### src/rtl/mcyc_ctrl_fsm.sv
// Multicycle ARM main control FSM with memory wait states, MDU multiply
// handshake with watchdog, and a sticky illegal-instruction/timeout trap.
module mcyc_ctrl_fsm #(
    parameter bit MEM_WAIT   = 1'b1,
    parameter int MD_TIMEOUT = 64,
    parameter int TO_W       = 8
) (
    input  logic       clk,
    input  logic       reset,
    input  logic [1:0] Op,
    input  logic [5:0] Funct,
    input  logic [3:0] MulFunct,
    input  logic       MemReady,
    input  logic       MdDone,
    output logic       IRWrite,
    output logic       AdrSrc,
    output logic [1:0] ALUSrcA,
    output logic [1:0] ALUSrcB,
    output logic [1:0] ResultSrc,
    output logic       NextPC,
    output logic       RegW,
    output logic       MemW,
    output logic       Branch,
    output logic       ALUOp,
    output logic       MdStart,
    output logic       MdAcc,
    output logic       Trap,
    output logic [3:0] State
);

    // state     | meaning
    // FETCH     | instruction fetch, PC+4; waits on MemReady
    // DECODE    | register read, dispatch on Op/Funct/MulFunct
    // MEMADR    | load/store address compute
    // MEMRD     | load data read; waits on MemReady
    // MEMWB     | load result to register file
    // MEMWR     | store; waits on MemReady
    // EXECUTER  | data-processing, register operand
    // EXECUTEI  | data-processing, immediate operand
    // ALUWB     | ALU result to register file
    // BRANCH    | branch target compute
    // TRAP      | illegal op or MDU timeout; left only by reset
    // MULSTART  | one-cycle MDU start pulse
    // MULWAIT   | waiting for MdDone, watchdog running
    // MULWB     | MDU result to register file
    typedef enum logic [3:0] {
        S_FETCH    = 4'd0,
        S_DECODE   = 4'd1,
        S_MEMADR   = 4'd2,
        S_MEMRD    = 4'd3,
        S_MEMWB    = 4'd4,
        S_MEMWR    = 4'd5,
        S_EXECUTER = 4'd6,
        S_EXECUTEI = 4'd7,
        S_ALUWB    = 4'd8,
        S_BRANCH   = 4'd9,
        S_TRAP     = 4'd10,
        S_MULSTART = 4'd11,
        S_MULWAIT  = 4'd12,
        S_MULWB    = 4'd13
    } state_t;

    typedef struct packed {
        logic       ir_nextpc;
        logic       adr_src;
        logic [1:0] alu_src_a;
        logic [1:0] alu_src_b;
        logic [1:0] result_src;
        logic       reg_w;
        logic       mem_w;
        logic       branch;
        logic       alu_op;
        logic       md_start;
        logic       trap;
    } ctrl_t;

    localparam logic [TO_W-1:0] TO_LAST = TO_W'((MD_TIMEOUT > 0) ? MD_TIMEOUT - 1 : 0);

    state_t          state;
    state_t          nxt;
    ctrl_t           ctrl_q;
    logic [TO_W-1:0] to_cnt;
    logic            md_acc_q;
    logic            mem_rdy;
    logic            to_hit;
    logic            is_mul;
    logic            unused_funct;

    assign unused_funct = ^Funct[3:2];

    function automatic ctrl_t decode_ctrl(input state_t s);
        ctrl_t c;
        c = '0;
        case (s)
            S_FETCH: begin
                c.ir_nextpc  = 1'b1;
                c.result_src = 2'b10;
                c.alu_src_a  = 2'b01;
                c.alu_src_b  = 2'b10;
            end
            S_DECODE: begin
                c.result_src = 2'b10;
                c.alu_src_a  = 2'b01;
                c.alu_src_b  = 2'b10;
            end
            S_MEMADR:   c.alu_src_b = 2'b01;
            S_MEMRD:    c.adr_src = 1'b1;
            S_MEMWB: begin
                c.reg_w      = 1'b1;
                c.result_src = 2'b01;
            end
            S_MEMWR: begin
                c.adr_src = 1'b1;
                c.mem_w   = 1'b1;
            end
            S_EXECUTER: c.alu_op = 1'b1;
            S_EXECUTEI: begin
                c.alu_src_b = 2'b01;
                c.alu_op    = 1'b1;
            end
            S_ALUWB:    c.reg_w = 1'b1;
            S_BRANCH: begin
                c.branch     = 1'b1;
                c.result_src = 2'b10;
                c.alu_src_b  = 2'b01;
            end
            S_MULSTART: c.md_start = 1'b1;
            S_MULWAIT:  c = '0;
            S_MULWB: begin
                c.reg_w      = 1'b1;
                c.result_src = 2'b11;
            end
            default:    c.trap = 1'b1;
        endcase
        return c;
    endfunction

    assign mem_rdy = MEM_WAIT ? MemReady : 1'b1;
    assign to_hit  = (MD_TIMEOUT != 0) && (to_cnt == TO_LAST);
    assign is_mul  = (Op == 2'b00) && (Funct[5:4] == 2'b00) && (MulFunct == 4'b1001);

    always_comb begin
        nxt = state;
        case (state)
            S_FETCH:    nxt = mem_rdy ? S_DECODE : S_FETCH;
            S_DECODE: begin
                case (Op)
                    2'b00: begin
                        if (is_mul)        nxt = S_MULSTART;
                        else if (Funct[5]) nxt = S_EXECUTEI;
                        else               nxt = S_EXECUTER;
                    end
                    2'b01:   nxt = S_MEMADR;
                    2'b10:   nxt = S_BRANCH;
                    default: nxt = S_TRAP;
                endcase
            end
            S_MEMADR:   nxt = Funct[0] ? S_MEMRD : S_MEMWR;
            S_MEMRD:    nxt = mem_rdy ? S_MEMWB : S_MEMRD;
            S_MEMWB:    nxt = S_FETCH;
            S_MEMWR:    nxt = mem_rdy ? S_FETCH : S_MEMWR;
            S_EXECUTER: nxt = S_ALUWB;
            S_EXECUTEI: nxt = S_ALUWB;
            S_ALUWB:    nxt = S_FETCH;
            S_BRANCH:   nxt = S_FETCH;
            S_TRAP:     nxt = S_TRAP;
            S_MULSTART: nxt = S_MULWAIT;
            // a completion in the same cycle as the timeout is still accepted
            S_MULWAIT: begin
                if (MdDone)      nxt = S_MULWB;
                else if (to_hit) nxt = S_TRAP;
                else             nxt = S_MULWAIT;
            end
            S_MULWB:    nxt = S_FETCH;
            default:    nxt = S_TRAP;
        endcase
    end

    always_ff @(posedge clk or posedge reset) begin
        if (reset) begin
            state    <= S_FETCH;
            ctrl_q   <= decode_ctrl(S_FETCH);
            to_cnt   <= '0;
            md_acc_q <= 1'b0;
        end else begin
            state  <= nxt;
            ctrl_q <= decode_ctrl(nxt);
            if (state == S_DECODE && nxt == S_MULSTART)
                md_acc_q <= Funct[1];
            if (state == S_MULSTART)
                to_cnt <= '0;
            else if (state == S_MULWAIT)
                to_cnt <= to_cnt + 1'b1;
        end
    end

    assign IRWrite   = ctrl_q.ir_nextpc & mem_rdy;
    assign NextPC    = ctrl_q.ir_nextpc & mem_rdy;
    assign AdrSrc    = ctrl_q.adr_src;
    assign ALUSrcA   = ctrl_q.alu_src_a;
    assign ALUSrcB   = ctrl_q.alu_src_b;
    assign ResultSrc = ctrl_q.result_src;
    assign RegW      = ctrl_q.reg_w;
    assign MemW      = ctrl_q.mem_w;
    assign Branch    = ctrl_q.branch;
    assign ALUOp     = ctrl_q.alu_op;
    assign MdStart   = ctrl_q.md_start;
    assign MdAcc     = ctrl_q.md_start & md_acc_q;
    assign Trap      = ctrl_q.trap;
    assign State     = state;

endmodule

### config.mk
export PLATFORM = asap7
export DESIGN_NAME = mcyc_ctrl_fsm
export DESIGN_NICKNAME = d
export VERILOG_FILES = /design/src/rtl/mcyc_ctrl_fsm.sv
export SDC_FILE = /design/constraint.sdc
export NUM_CORES = 1
export LEC_CHECK = 0
export ABC_CLOCK_PERIOD_IN_PS = 375
export BUFFER_PORTS_ARGS = -buffer_cell BUFx3_ASAP7_75t_R
export CORE_AREA = 1 1 6.8 9.9
export CORNER = TC
export CTS_CLUSTER_SIZE = 28
export DETAILED_ROUTE_END_ITERATION = 16
export DIE_AREA = 0 0 7.8 10.9
export GPL_TIMING_DRIVEN = 0
export HOLD_SLACK_MARGIN = 15.0
export PLACE_DENSITY = 0.72
export SLEW_MARGIN = 10
export SYNTH_ARGS = -nofsm -noshare
export SYNTH_HDL_FRONTEND = slang
export SYNTH_SLANG_ARGS = --single-unit
### constraint.sdc
# times in ps, capacitances in fF
create_clock -name clk -period 375 [get_ports clk]
set_input_delay 75 -clock clk [delete_from_list [all_inputs] [get_ports clk]]
set_output_delay 75 -clock clk [all_outputs]
set_load 10 [all_outputs]
==> out/metrics.yaml, run 1 <==
run_status:
  status: "finished, final reports clean"
setup_path:
  critical_path.startpoint_type: "flip-flop"
  worst_r2r_startpoint: "State[2]"
  critical_path.max_fanout: 10
  reg2regPathDepth: 7
  required_ps: 411
  arrival_ps: 368
  endpoint_of_the_lowest_slack_register_to_register_path: "to_cnt[6]"
  reg2reg_slack_ps: 43
  criticalPathCategory: "reg2reg"
  worstSetupEndpointType: "flip-flop"
placement:
  hpwlAfterDp_um: 309
  placedCellCount: 277
  gp_routability_congestion: 0.511
  dpl_cell_area_um2: 27.5
  pre_cts_ws_ps: 51.9
  io_buffer_count: 32
logic_synthesis:
  synthMostInstantiatedCell: "DFFASRHQNx1"
  synth.cell_area_um2: 21.8
  netlist.top_cell.by_area: "DFFASRHQNx1"
  async_flop_share: 1.00
  postSynth.topFlopCell: "DFFASRHQNx1"
  post_synthesis_sequential_area_ratio: 0.434
  synth.lib_cells_used.distinct: 38
  yosys_top_cell_area_share: 0.434
  ys_top_cells_by_count: "25 x DFFASRHQNx1, 22 x INVx1, 11 x AND3x1"
  ys_top_cells_by_area: "DFFASRHQNx1 43%, AND3x1 4.4%, INVx1 4.4%"
  postSynthCellCount: 157
  synthesized_area_per_cell_um2: 0.139
  number_of_synthesized_register_bits: 25
  yosys_warnings: 1
min_path:
  holdCritPathClass: "in2reg"
  hold_depth: 2
  timing.hold.worst_endpoint: "ALUOp"
  min-delay-start: "Op[1]"
clocking:
  cts_num_sinks: 25
  cts-resized-gates: 0
  cts.htree.levels: 1
  cts-buffers-inserted: 3
  post_cts_setup_buffers: 0
  number_of_buffers_on_the_longest_clock_path: 2
  cts.root.buffer_cell: "BUFx2"
  tritoncts: "done"
  ctsHoldBuffers: 0
  insertion_delay_ps: 50
  clk_transition_reported_paths_ps: 42
global_routing:
  first_global_vias: 1465
  grt_remaining_overflow: 0
  grt_pass1_wl_um: 624
  global_route.usage.total: 0.0560
  grt_start_max_net_pins: 26
die:
  die-area_um2: 85.0
  fp.dieH_um: 10.9
  coreArea_um2: 49.5
  floorplan.initialDensity: 0.441
  placement_rows: 32
  ios: 36
  floorplan.die.width_um: 7.80
finish:
  diodes: 0
  layout-area-overhead-vs-synth_pct: 28.1
  number_of_flip_flops_in_the_largest_register: 8
  nNetsFinal: 234
  final_design_area_no_fill_um2: 27.9
  post_layout_nonfiller_instances: 281
  largest_register: "to_cnt"
  drive_above_1_share: 0.392
sta:
  finalClockSkew_ps: 4.37
  worst-slew-pin-transition_ps: 220
  max-slew-margin-rel: 0.312
  report.final.slew_viol_count: 0
  period_share: 0.886
  final.hold.worst_slack_ps: 37.0
  rsz_0062_raised_after_global_routing: "no"
  finalWorstSetupSlack_ps: 42.7
  setup_violations: 0
  period_minus_slack_ps: 332
  final_hold_viol_count: 0
  finalSetupTns_ps: 0
  maxClockFrequency_mhz: 3010
route:
  postRouteWirelength_um: 375
  vias_per_cell: 5.32
  drt.antenna.violating_nets: 0
  initialDrtViolationCount: 18
  detailedRoute.firstPassIterationCount: 2
  total_number_of_vias: 1496
  drc: 0
  routedWlPerCell_um: 1.33
flow_run:
  drv.max_cap_violation_count: 0
power_and_ir_drop:
  vdd.ir_drop.worst_mv: 7.41
  cellPowerDensity_nw_per_um2: 16000
  p_leak_nw: 20.9
cells by family (layout without fill, tap and decap cells):
group,after synthesis,count (layout),share of synthesized area
buf+inv,43,79,0.128
flops,25,25,0.434
xor+xnor,3,3,0.0221
simple gates,62,62,0.281
compound gates,22,22,0.130
other cells,2,26,0.00401
cell usage in the layout, fill, tap and decap left out, types with 2 or more instances in the layout:
cell type,instances
AND2x2,9
AND2x4,2
AND3x1,11
AND4x1,4
AO21x1,3
AO32x1,2
AOI21x1,2
AOI221x1,2
BUFx2,11
BUFx3,34
BUFx6f,4
DFFASRHQNx1,25
INVx1,22
INVx2,4
INVx4,2
NAND2x1,7
NOR2x1,10
OA211x2,2
OA21x2,3
OAI21x1,4
OR2x2,3
OR3x1,5
OR4x1,5
TIEHIx1,25
XNOR2x2,2
final cells by class:
type                       count  area [um2]
buffer                        14        1.34
clock buffer                   4       0.423
fill                         271        21.5
inverter                      29        1.44
multi-input combinational     87        9.46
sequential                    25        9.48
tap                           64        1.87
tie                           26        1.14
timing repair buffer          32        2.80
worst max-delay path, cell delays in order, from the launching register on:
cell and delay [ps]:
DFFASRHQNx1 67, BUFx6f 27, OR2x2 28, OR4x1 46, OR3x1 44, OR3x1 45
XOR2x2 39, AND2x2 19
worst max-delay path by stage:
stage / startpoint / cells past startpoint / to
floorplan: State[2] / 7 / to_cnt[6]
global placement: State[2] / 7 / to_cnt[6]
detailed placement: State[2] / 7 / to_cnt[6]
CTS: State[2] / 7 / to_cnt[6]
global route: State[2] / 7 / to_cnt[6]
finish: State[2] / 7 / to_cnt[6]
report_power, final:
part           switching [mW]  internal [mW]
combinational           0.186          0.115
sequential             0.0117         0.0934
clock                  0.0233         0.0195
total                   0.221          0.228
per-stage QoR:
stage	power (mW)	util
2_1_floorplan	0.356	-
3_3_place_gp	0.405	0.557
3_5_place_dp	0.407	0.557
4_1_cts	0.449	0.565
5_1_grt	0.462	0.565
6_report	0.448	0.565
routing by layer:
metal | GRT usage | routed length [um] | up-vias
M1 | - | - | 605
M2 | 0.0999 | 111 | 793
M3 | 0.129 | 208 | 73
M4 | 0.0166 | 31 | 25
M5 | 0.0231 | 24 | 0
M6 | 0 | 0 | 0
M7 | 0 | 0 | -
Power figures use the tool's default switching activity.
==> inputs of run 2 (changes only) <==
--- a/config.mk
+++ b/config.mk
@@ -7,14 +7,15 @@
 export LEC_CHECK = 0
 export ABC_CLOCK_PERIOD_IN_PS = 375
 export BUFFER_PORTS_ARGS = -buffer_cell BUFx3_ASAP7_75t_R
-export CORE_AREA = 1 1 6.8 9.9
+export CAP_MARGIN = 5
+export CORE_AREA = 1 1 6.9 10
 export CORNER = TC
 export CTS_CLUSTER_SIZE = 28
 export DETAILED_ROUTE_END_ITERATION = 16
-export DIE_AREA = 0 0 7.8 10.9
+export DIE_AREA = 0 0 7.9 11
 export GPL_TIMING_DRIVEN = 0
 export HOLD_SLACK_MARGIN = 15.0
-export PLACE_DENSITY = 0.72
+export PLACE_DENSITY = 0.71
 export SLEW_MARGIN = 10
 export SYNTH_ARGS = -nofsm -noshare
 export SYNTH_HDL_FRONTEND = slang
==> run 2 against run 1 <==
Clock power decreased by 22%. Flip-flop and latch count stayed put. Global-route usage shrank 0.072 points. Critical path depth is the same. Clock-buffer cell count stayed put. Largest power group unchanged.
==> out/metrics.yaml, run 2 (synthesis results as in run 1) <==
sta:
  setup_violations: 0  # unchanged
  period_share: 0.888  # +0.00157
  maxClockFrequency_mhz: 3000  # -0.18%
  worst-slew-pin-transition_ps: 213  # -7.13 ps
  report.final.slew_viol_count: 0  # unchanged
  period_minus_slack_ps: 333  # +0.590 ps
  final.hold.worst_slack_ps: 37.7  # +0.719 ps
  max-slew-margin-rel: 0.334  # +0.0223
  rsz_0062_raised_after_global_routing: "no"
  finalSetupTns_ps: 0  # unchanged
  final_hold_viol_count: 0  # unchanged
  finalClockSkew_ps: 4.59  # +0.223 ps
die:
  floorplan.initialDensity: 0.420  # -0.0213
  placement_rows: 33  # +3.1%
  coreArea_um2: 52.0  # +5.1%
  fp.dieH_um: 11  # +0.92%
  die-area_um2: 86.9  # +2.2%
  floorplan.die.width_um: 7.90  # +1.3%
  ios: 36  # unchanged
route:
  total_number_of_vias: 1450  # -3.1%
  drc: 0  # unchanged
  initialDrtViolationCount: 39  # +21
  routedWlPerCell_um: 1.27  # -4.9%
  detailedRoute.firstPassIterationCount: 3  # +1
  postRouteWirelength_um: 359  # -4.3%
  vias_per_cell: 5.12  # -3.8%
  drt.antenna.violating_nets: 0  # unchanged
finish:
  layout_common_cells: "34 x BUFx3, 25 x DFFASRHQNx1, 25 x TIEHIx1, 22 x INVx1, 12 x BUFx2"
  final-seq-area_um2: 9.48  # unchanged
  largest_register: "to_cnt"
  layout-area-overhead-vs-synth_pct: 27.8
  diodes: 0  # unchanged
  nNetsFinal: 234  # unchanged
  final_design_area_no_fill_um2: 27.9  # -0.26%
  drive_above_1_share: 0.392  # unchanged
  number_of_flip_flops_in_the_largest_register: 8  # unchanged
  n_fill_cell: 282  # +4.1%
  layout.cells.most_common: "BUFx3"
  multi_input_comb_area_um2: 9.46  # unchanged
  finish.utilization: 0.536  # -0.0287
power_and_ir_drop:
  total_power_mw: 0.437  # -2.5%
  cellPowerDensity_nw_per_um2: 15700  # -2.2%
  p_leak_nw: 20.6  # -1.1%
  vdd.ir_drop.worst_mv: 5.81  # -22%
setup_path:
  criticalPathCategory: "reg2reg"
  critical_path.max_fanout: 10  # unchanged
  arrival_ps: 367  # about the same
  required_ps: 410  # about the same
  worstSetupEndpointType: "flip-flop"
  critical_path.startpoint_type: "flip-flop"
clocking:
  number_of_buffers_on_the_longest_clock_path: 2  # unchanged
  tritoncts: "done"
  cts_num_sinks: 25  # unchanged
  cts-buffers-inserted: 3  # unchanged
  clk_transition_reported_paths_ps: 41  # -2 ps
  post_cts_setup_buffers: 0  # unchanged
  cts.htree.levels: 1  # unchanged
  ctsHoldBuffers: 0  # unchanged
  cts-resized-gates: 0  # unchanged
  cts.root.buffer_cell: "BUFx2"
  insertion_delay_ps: 49  # about the same
placement:
  dpl_cell_area_um2: 27.6  # +0.21%
  gp_routability_congestion: 0.500  # -2.1%
  hpwlAfterDp_um: 303  # -2.0%
  io_buffer_count: 32  # unchanged
global_routing:
  grt_start_max_net_pins: 26  # unchanged
  first_global_vias: 1499  # +2.3%
  global_route.usage.total: 0.0552  # -0.000724
  grt_remaining_overflow: 0  # unchanged
  grt_pass1_wl_um: 618  # -0.96%
flow_run:
  drv.max_cap_violation_count: 0  # unchanged
min_path:
  holdCritPathClass: "in2reg"
run_status:
  status: "finished, final reports clean"
## run 2: cell types whose count changed in the layout (fill, tap and decap cells not counted)
| cell | before | now |
|---|---|---|
| BUFx10 | 1 | 0 |
| BUFx2 | 11 | 12 |
## run 2: worst paths after layout
check                         start    endpoint  slack, ps  cells after the start
hold reg to reg            md_acc_q    md_acc_q         73                      2
min in group asynchronous     reset        MemW         71                      2
setup reg to reg           State[2]   to_cnt[6]         42                      7
hold / removal                Op[1]       ALUOp         38                      2
setup / recovery           State[2]   to_cnt[6]         42                      7
max in group asynchronous     reset  ALUSrcA[0]        219                      2
## run 2: stage by stage
| stage | setup slack (ps) | instances |
|---|---|---|
| after floorplan | 64.0 | 181 |
| after global placement | 52.4 | 279 |
| after detailed placement | 53.0 | 279 |
| after CTS | 44.2 | 283 |
| after global routing | 34.8 | 283 |
| final | 42.1 | 283 |
## run 2: final cells by class
cell class	count	area share
Tie cell	26	0.0408
Timing Repair Buffer	32	0.100
Inverter	29	0.0518
Clock buffer	4	0.0105
Tap cell	66	0.0690
Multi-Input combinational cell	87	0.339
Buffer	14	0.0481
Sequential cell	25	0.340
## run 2: worst max-delay path, cell delays in order (launching register included)
cell         delay (ps)
DFFASRHQNx1          67
BUFx6f               27
OR2x2                28
OR4x1                46
OR3x1                44
OR3x1                45
XOR2x2               39
AND2x2               19
## run 2: metal layers
layer	GRT usage	wire length, um
M7	0	0
M6	0	0
M5	0.0243	21
M4	0.0188	28
M3	0.129	206
M2	0.0933	103
## run 2: where the power goes
part	internal, mW	switching [mW]
Clock	0.0109	0.0226
Combinational	0.115	0.184
Sequential	0.0934	0.0118
